**src/rtl/patternbuf_pkg.sv**
```systemverilog
// Shared definitions for the pattern-buffer loader: size defaults, FSM states
// and counter-width helper.
package patternbuf_pkg;

  localparam int unsigned DEF_BUFFER_SIZE  = 22;
  localparam int unsigned DEF_BUFFER_WIDTH = 8;

  typedef enum logic [1:0] {
    IDLE,
    WAIT_BYTE,
    SHIFT,
    DONE
  } loader_state_t;

  function automatic int unsigned cnt_width(input int unsigned n);
    return (n > 1) ? $clog2(n) : 1;
  endfunction

  localparam int unsigned DEF_BYTE_CNT_W = cnt_width(DEF_BUFFER_SIZE);
  localparam int unsigned DEF_BIT_CNT_W  = cnt_width(DEF_BUFFER_WIDTH);

endpackage

```
**src/rtl/patternbuf_serdes.sv**
```systemverilog
// Byte serialiser for the pattern buffer shift port: MSB-first out on sin,
// LSB-in capture of sout, one ssel cycle per bit.
module patternbuf_serdes
  import patternbuf_pkg::*;
#(
  parameter int unsigned WIDTH = DEF_BUFFER_WIDTH
) (
  input  logic             clk,
  input  logic             reset,
  input  logic             start,
  input  logic             abort,
  input  logic [WIDTH-1:0] byte_in,
  input  logic             sout,
  output logic             sin,
  output logic             ssel,
  output logic [WIDTH-1:0] rx_byte,
  output logic             done
);

  localparam int unsigned BIT_CNT_W = cnt_width(WIDTH);

  logic [WIDTH-1:0]     tx;
  logic [BIT_CNT_W-1:0] bit_cnt;

  assign sin  = tx[WIDTH-1];
  // Strobe on the edge that completes the last bit of the byte.
  assign done = ssel && (bit_cnt == BIT_CNT_W'(WIDTH - 1));

  always_ff @(posedge clk or posedge reset) begin
    if (reset) begin
      tx      <= '0;
      rx_byte <= '0;
      bit_cnt <= '0;
      ssel    <= 1'b0;
    end else if (abort) begin
      ssel <= 1'b0;
    end else if (start) begin
      tx      <= byte_in;
      bit_cnt <= '0;
      ssel    <= 1'b1;
    end else if (ssel) begin
      tx      <= tx << 1;
      rx_byte <= {rx_byte[WIDTH-2:0], sout};
      bit_cnt <= bit_cnt + BIT_CNT_W'(1);
      if (done) begin
        ssel <= 1'b0;
      end
    end
  end

endmodule

```
**src/rtl/patternbuf_loader.sv**
```systemverilog
// Sequences full-buffer loads over the serial shift port and arbitrates the
// buffer against PAT's parallel field-write port.
module patternbuf_loader
  import patternbuf_pkg::*;
#(
  parameter int unsigned BUFFER_SIZE  = DEF_BUFFER_SIZE,
  parameter int unsigned BUFFER_WIDTH = DEF_BUFFER_WIDTH
) (
  input  logic                    clk,
  input  logic                    reset,
  input  logic                    load_start,
  input  logic                    load_abort,
  input  logic [BUFFER_WIDTH-1:0] load_data,
  input  logic                    load_valid,
  output logic                    load_ready,
  output logic [BUFFER_WIDTH-1:0] rd_data,
  output logic                    rd_valid,
  output logic                    load_done,
  output logic                    busy,
  input  logic                    pat_write_req,
  input  logic [BUFFER_SIZE-1:0]  pat_wp,
  input  logic [BUFFER_WIDTH-1:0] pat_data,
  output logic                    pat_stall,
  output logic                    buf_ssel,
  output logic                    buf_sin,
  input  logic                    buf_sout,
  output logic                    buf_field_write,
  output logic [BUFFER_SIZE-1:0]  buf_fieldwp,
  output logic [BUFFER_WIDTH-1:0] buf_field_in
);

  localparam int unsigned BYTE_CNT_W = cnt_width(BUFFER_SIZE);

  loader_state_t           state;
  logic [BYTE_CNT_W-1:0]   byte_cnt;
  logic                    abort_req;
  logic                    serdes_start;
  logic                    shift_last;
  logic [BUFFER_WIDTH-1:0] rx_byte;

  assign abort_req    = load_abort && (state != IDLE);
  assign serdes_start = (state == WAIT_BYTE) && load_valid && !load_abort;

  // Field writes only reach the buffer while the shift port is idle.
  assign busy            = (state != IDLE);
  assign buf_field_write = pat_write_req && (state == IDLE);
  assign pat_stall       = pat_write_req && busy;
  assign buf_fieldwp     = pat_wp;
  assign buf_field_in    = pat_data;
  assign rd_data         = rx_byte;

  patternbuf_serdes #(
    .WIDTH(BUFFER_WIDTH)
  ) u_serdes (
    .clk    (clk),
    .reset  (reset),
    .start  (serdes_start),
    .abort  (abort_req),
    .byte_in(load_data),
    .sout   (buf_sout),
    .sin    (buf_sin),
    .ssel   (buf_ssel),
    .rx_byte(rx_byte),
    .done   (shift_last)
  );

  always_ff @(posedge clk or posedge reset) begin
    if (reset) begin
      state      <= IDLE;
      byte_cnt   <= '0;
      load_ready <= 1'b0;
      rd_valid   <= 1'b0;
      load_done  <= 1'b0;
    end else begin
      rd_valid  <= 1'b0;
      load_done <= 1'b0;
      if (abort_req) begin
        state      <= IDLE;
        load_ready <= 1'b0;
      end else begin
        case (state)
          IDLE: begin
            if (load_start) begin
              state      <= WAIT_BYTE;
              byte_cnt   <= '0;
              load_ready <= 1'b1;
            end
          end
          WAIT_BYTE: begin
            if (load_valid) begin
              state      <= SHIFT;
              load_ready <= 1'b0;
            end
          end
          SHIFT: begin
            if (shift_last) begin
              rd_valid <= 1'b1;
              byte_cnt <= byte_cnt + BYTE_CNT_W'(1);
              if (byte_cnt == BYTE_CNT_W'(BUFFER_SIZE - 1)) begin
                state     <= DONE;
                load_done <= 1'b1;
              end else begin
                state      <= WAIT_BYTE;
                load_ready <= 1'b1;
              end
            end
          end
          DONE: begin
            state <= IDLE;
          end
          default: begin
            state <= IDLE;
          end
        endcase
      end
    end
  end

endmodule

```
**config.mk**
```make
export PLATFORM = ihp-sg13g2
export DESIGN_NAME = patternbuf_loader
export DESIGN_NICKNAME = d
export VERILOG_FILES = /design/src/rtl/patternbuf_pkg.sv /design/src/rtl/patternbuf_serdes.sv /design/src/rtl/patternbuf_loader.sv
export SDC_FILE = /design/constraint.sdc
export NUM_CORES = 1
export LEC_CHECK = 0
export BUFFER_PORTS_ARGS = -buffer_cell sg13g2_buf_2
export CORE_UTILIZATION = 47
export CTS_CLUSTER_DIAMETER = 30
export DETAILED_ROUTE_END_ITERATION = 12
export GPL_TIMING_DRIVEN = 0
export PLACE_DENSITY = 0.82
export SLEW_MARGIN = 30
export SYNTH_ARGS = -nofsm -noshare
export SYNTH_HDL_FRONTEND = slang
export SYNTH_SLANG_ARGS = --single-unit
```
**constraint.sdc**
```tcl
create_clock -name clk -period 1.55 [get_ports clk]
set_clock_uncertainty 0.2 [all_clocks]
set_input_delay 0.31 -clock clk [delete_from_list [all_inputs] [get_ports clk]]
set_output_delay 0.31 -clock clk [all_outputs]
set_load 0.005 [all_outputs]
```
==> results by group, run 1 <==
Clock network
  • H-tree levels: 3
  • Post-CTS setup buffers: 0
  • # clock sinks: 30
  • Clock Path Buffers: 2
  • CTS tree: built
  • Num CTS Buffers: 9
  • Clock Latency Late Sink: 0.22 ns
  • Clock-pin slew on the worst setup and hold paths: 0.04 ns
  • Root Driver: buf_4

Synthesis
  • Synthesized area: 2830 um^2
  • Most frequent cells after synthesis: buf_1, dfrbpq_1, inv_1
  • Register area share after synthesis: 0.520
  • Post-synth top flop: dfrbpq_1
  • Yosys cell types: 30
  • Syn Inst Count: 166
  • Largest area contributor in the netlist: dfrbpq_1
  • Top-area cell type share of the netlist area: 0.520
  • YS warnings: 1
  • Flops & latches, synth: 30
  • Mapped Nets: 211
  • Synth area leaders: dfrbpq_1, buf_1, mux2_1
  • Synthesized area per cell: 17.0 um^2

Setup path
  • CP Data Required Time: 1.44 ns
  • CP max-delay cell: dfrbpq_1
  • Crit Path Category: reg -> reg
  • Cell Chain, Critical Path: buf_16, buf_2, nor2b_2, and2_1, buf_4, buf_2, buf_2, buf_2, a22oi_1
  • CP arrival: 1.34 ns
  • Crit. End Element: flop
  • Critical path peak fanout: 8
  • Worst path max stage delay: 0.20 ns
  • Most used cell, CP: buf_2
  • Crit start category: flop

STA
  • Worst-Margin Slew: 0.229 ns
  • Period utilisation layout: 0.931
  • Final setup TNS: 0 ns
  • Final hold viol count: 0
  • Normalized max-slew margin: 0.909
  • Maximum clock frequency: 693 MHz
  • RSZ-0062 raised after global routing: false
  • Max-fanout violation count: 0
  • Min Clock Period, post-route: 1.44 ns
  • Setup WS post-layout: 0.106 ns
  • Max Slew Vio Count: 0
  • Setup Viol. Count Final: 0

Power and ir drop
  • Power Density: 679 nW/um^2
  • VDD IR-drop max: 28.2 mV
  • Total power: 2430 uW
  • P_leak: 0.170 uW

Floorplanning
  • Ports: 91
  • Well Taps: 0
  • Die Y: 113 um
  • Die footprint: 12700 um^2
  • Chip Width: 113 um
  • Core ar.: 5840 um^2
  • Row Count: 20
  • Starting Density: 0.484

Drt
  • Avg Vias per Cell: 5.17
  • Via count: 1272
  • Total wire length: 5.68 mm
  • Iteration-0 DRC Markers: 48
  • Drc violations: 0
  • WL per Instance: 23.1 um
  • Post-DRT Antenna Nets: 0
  • Drt pass-1 iters: 4

GRT
  • GRT Overall Usage: 0.0645
  • Total grt overflow: 0
  • Number of global-route vias before repair: 1374
  • Antenna violations before repair: 0
  • Largest net degree at the start of global routing: 9
  • First-pass GRT wire length: 8.72 mm

Cells and area
  • Area of the multi-input gates: 936 um^2
  • Layout fillers: 291
  • Fraction of layout instances using a drive strength above 1: 0.370
  • Inserted Diodes: 0
  • Area Overhead vs Synth: 26.8%
  • Final net count: 291
  • Final Util: 0.613
  • Post-route design area: 3580 um^2
  • FF+latch area: 1470 um^2

Worst hold path
  • Hold Path Class: in -> reg

Placed design
  • Gpl congestion: 0.592
  • Port-buffer cells: 60
  • Placed cell areas: 3440 um^2
  • HPWL Detailed: 4.77 mm
  • Place WS: -0.117 ns

Flow run
  • Max-cap viol count: 0

Outcome
  • Status: finished, final reports clean
registers in the layout, summed over array words and instances (netlist names):
register and cells:
u_serdes.ssel 1, load_ready 1, u_serdes.tx 8, byte_cnt 5, u_serdes.rx_byte 8, load_done 1, state 2, u_serdes.bit_cnt 3
rd_valid 1
final cells by class:
type	instances	area share
repair buffers	69	0.172
multi-input cells	85	0.261
plain buffers	36	0.0932
clock inverters	2	0.00304
flip-flops and latches	30	0.410
clock buffers	9	0.0365
inverters	15	0.0243
timing repair:
action / CTS / global route
pin swaps: 0 / 0
hold buffers: 0 / 0
setup endpoints to repair: 8 / 7
resized for setup: 2 / 1
cell usage in the layout, fill, tap and decap left out, types with 4 or more instances in the layout:
cell type	n
o21ai_1	11
mux2_1	8
buf_2	65
nand3_1	4
a22oi_1	9
nand2_1	9
inv_1	16
nand4_1	5
nor2_1	6
buf_1	36
and2_1	6
buf_4	11
a21oi_2	7
dfrbpq_1	30
cell families after synthesis:
kind of cell | share of synthesized area
multiplexers | 0.0514
buffers and inverters | 0.149
XOR/XNOR | 0.0205
AO/OA/AOI/OAI | 0.117
AND/OR/NAND/NOR | 0.143
flip-flops | 0.520
metrics by stage:
step | cells | hold WS, ns
2_1_floorplan | 166 | 0.0777
3_3_place_gp | 226 | 0.0832
3_5_place_dp | 235 | 0.0981
4_1_cts | 246 | 0.0587
5_1_grt | 246 | 0.0507
6_report | 246 | 0.0668
critical path, delay by kind of cell, from the launching register on:
| kind | cells | cell delay, ns |
|---|---|---|
| AOI/OAI and AO/OA | 1 | 0.08 |
| buffers and inverters | 6 | 0.64 |
| DFF | 1 | 0.20 |
| and+or+nand+nor | 2 | 0.18 |
metal layers:
layer | global-route usage | vias up | wire length, um
Metal5 | 0 | - | 0
Metal4 | 0 | 0 | 54
Metal3 | 0.111 | 8 | 2730
Metal2 | 0.151 | 557 | 2890
Metal1 | - | 707 | -
where the power goes:
group / switching [uW] / total, uW / internal [uW]
registers: 120 / 1510 / 1390
logic: 212 / 521 / 309
clock network: 182 / 397 / 216
worst paths after layout:
path / startpoint / endpoint / slack [ns] / cells past startpoint
max in group asynchronous: reset / u_serdes.rx_byte[3] / 0.41 / 5
worst min-delay path: load_data[2] / u_serdes.tx[2] / 0.07 / 3
min in group asynchronous: reset / u_serdes.rx_byte[6] / 0.21 / 3
worst min register to register: u_serdes.tx[2] / u_serdes.tx[2] / 0.11 / 2
worst max-delay path: state[1] / u_serdes.tx[3] / 0.11 / 9
worst max register to register: state[1] / u_serdes.tx[3] / 0.11 / 9
No activity file was read; power rests on OpenSTA's default activity.
==> run 2, diff against run 1 <==
--- a/config.mk
+++ b/config.mk
@@ -10,8 +10,9 @@
 export CTS_CLUSTER_DIAMETER = 30
 export DETAILED_ROUTE_END_ITERATION = 12
 export GPL_TIMING_DRIVEN = 0
-export PLACE_DENSITY = 0.82
+export PLACE_DENSITY = 0.81
 export SLEW_MARGIN = 30
 export SYNTH_ARGS = -nofsm -noshare
 export SYNTH_HDL_FRONTEND = slang
+export SYNTH_HIERARCHICAL = 1
 export SYNTH_SLANG_ARGS = --single-unit
==> run 2 against run 1 <==
  * Global-route usage up 0.44 points
  * Worst setup slack lost 0.016 ns
  * Largest power group unchanged
  * First-iteration DRC count is 58% higher
==> results by group, run 2 <==
Drt
  • Total wire length: 6.43 mm
  • Routed wl Metal3: 2.74 mm
  • Drc violations: 0
  • Post-DRT Antenna Nets: 0
  • Drt pass-1 iters: 4
  • Wire length on Metal2: 3.49 mm
  • Iteration-0 DRC Markers: 76
  • Via count: 1428
  • Avg Vias per Cell: 5.25
  • Metal4 WL: 200 um
  • WL per Instance: 23.6 um
  • Top layer in use: Metal4

Clock network
  • CTS tree: built
  • H-tree levels: 3
  • # clock sinks: 30
  • Root Driver: buf_4
  • Clock-pin slew on the worst setup and hold paths: 0.04 ns
  • Clock Path Buffers: 2
  • Clock Latency Late Sink: 0.21 ns
  • Num CTS Buffers: 9

Setup path
  • CP arrival: 0.95 ns
  • Cell Chain, Critical Path: buf_8, buf_4, nor2_2, buf_8, and2_1, buf_2
  • CP max-delay cell: dfrbpq_1
  • Worst path max stage delay: 0.18 ns
  • Crit Path Category: reg -> out
  • Most used cell, CP: buf_8
  • Reg2reg path depth: 11
  • CP Data Required Time: 1.04 ns
  • WP buf/inv: 4
  • Crit start category: flop
  • Crit. End Element: output port
  • Crit path depth: 6
  • Top delay family on crit path: buffers and inverters
  • Critical path peak fanout: 8

GRT
  • First-pass GRT wire length: 9.94 mm
  • GRT Overall Usage: 0.0689
  • Total grt overflow: 0
  • Largest net degree at the start of global routing: 9
  • Number of global-route vias before repair: 1552
  • Antenna violations before repair: 0

Synthesis
  • Top-area cell type share of the netlist area: 0.493
  • YS warnings: 4
  • Yosys cell types: 30
  • Most frequent cells after synthesis: buf_1, dfrbpq_1, inv_1
  • Largest area contributor in the netlist: dfrbpq_1
  • Post-synth top flop: dfrbpq_1
  • Synthesized area per cell: 16.0 um^2
  • Mapped Nets: 231
  • Most frequent cell after synthesis: buf_1
  • Syn Inst Count: 186
  • Synth area leaders: dfrbpq_1, mux2_1, buf_1
  • Flops & latches, synth: 30
  • Register area share after synthesis: 0.493
  • Synthesized area: 2980 um^2

Cells and area
  • Post-route design area: 3860 um^2
  • Inserted Diodes: 0
  • Layout fillers: 309
  • Most frequent cells in the layout: buf_2, buf_1, dfrbpq_1, inv_1
  • Final net count: 317
  • Most common cell after layout, fill and taps aside: buf_2
  • Area Overhead vs Synth: 29.7%
  • Fraction of layout instances using a drive strength above 1: 0.331
  • Largest regs: u_serdes/rx_byte x8, u_serdes/tx x8, byte_cnt x5

Placed design
  • Gpl congestion: 0.607
  • Port-buffer cells: 60
  • Placed cell areas: 3590 um^2
  • HPWL Detailed: 5.15 mm

STA
  • Period utilisation layout: 0.942
  • Setup Viol. Count Final: 0
  • Min Clock Period, post-route: 1.46 ns
  • Max Slew Vio Count: 0
  • Worst-Margin Slew: 0.233 ns
  • Max-fanout violation count: 0
  • RSZ-0062 raised after global routing: false
  • Normalized max-slew margin: 0.907
  • Fin Hold WS: 0.0880 ns
  • Maximum clock frequency: 685 MHz
  • Final hold viol count: 0

Power and ir drop
  • P_leak: 0.159 uW
  • Power Density: 658 nW/um^2
  • VDD IR-drop max: 4.83 mV

Floorplanning
  • Core ar.: 5990 um^2
  • Well Taps: 0
  • Die footprint: 13100 um^2
  • Chip Width: 115 um
  • Row Count: 20
  • Ports: 91
  • Starting Density: 0.498
  • Die Y: 115 um

Worst hold path
  • Hold Path Stages: 3
  • Hold Path Class: in -> reg

Flow run
  • Max-cap viol count: 0

Outcome
  • Status: finished, final reports clean
[run 2: metrics by stage]
| step | power, uW | std cells | util | worst slack, ns | setup TNS [ns] |
|---|---|---|---|---|---|
| 5_1_grt | 2680 | 272 | 0.645 | 0.0163 | 0 |
| 2_1_floorplan | 1860 | 186 | - | 0.105 | 0 |
| 3_5_place_dp | 2110 | 255 | 0.599 | -0.425 | -6.12 |
| 4_1_cts | 2530 | 270 | 0.634 | 0.0108 | 0 |
| 3_3_place_gp | 2080 | 246 | 0.588 | -0.243 | -3.74 |
| 6_report | 2540 | 272 | 0.645 | 0.0902 | 0 |
[run 2: cell type report]
class,count,area (um^2),share of cell area
Sequential cell,30,1470,0.380
Multi-Input combinational cell,100,1120,0.291
Timing Repair Buffer,75,713,0.185
Buffer,35,296,0.0765
Clock buffer,9,131,0.0338
Inverter,21,120,0.0310
Clock inverter,2,10.9,0.00282
[run 2: path summary, 6_finish.rpt]
path	from	to	slack (ns)
worst max-delay path	state[1]	buf_field_write	0.09
worst min-delay path	load_data[2]	u_serdes/tx[2]	0.09
worst max register to register	state[1]	u_serdes/tx[0]	0.11
worst min register to register	u_serdes/tx[4]	u_serdes/tx[4]	0.10
max in group asynchronous	reset	u_serdes/rx_byte[7]	0.28
min in group asynchronous	reset	load_done	0.14
[run 2: cell families (layout without fill, tap and decap cells)]
logic type             after synthesis  count (layout)  share of synthesized area
flip-flops                          30              30                      0.493
AND/OR/NAND/NOR                     52              52                      0.171
multiplexers                        14              14                     0.0853
AO/OA/AOI/OAI                       34              34                      0.114
buffers and inverters               56             142                      0.136
[run 2: report_power, final]
group          switching, uW  internal (uW)
combinational            267            380
clock                    177            216
sequential               114           1390
[run 2: per-layer routing]
layer	up-vias	global-route usage
Metal2	601	0.180
Metal5	-	0
Metal1	787	-
Metal3	40	0.104
Metal4	0	0
[run 2: worst min-delay path, delay by kind of cell]
family,cells,cell delay [ns]
AO/OA/AOI/OAI,1,0.04
AND/OR/NAND/NOR,1,0.06
buffers and inverters,1,0.06
[run 2: what timing repair did]
item                                    CTS  global route
hold buffers                              0             0
setup buffers                             4             2
pin swaps                                 2             2
gates resized for setup                   8             7
endpoints found under the setup margin   27            20
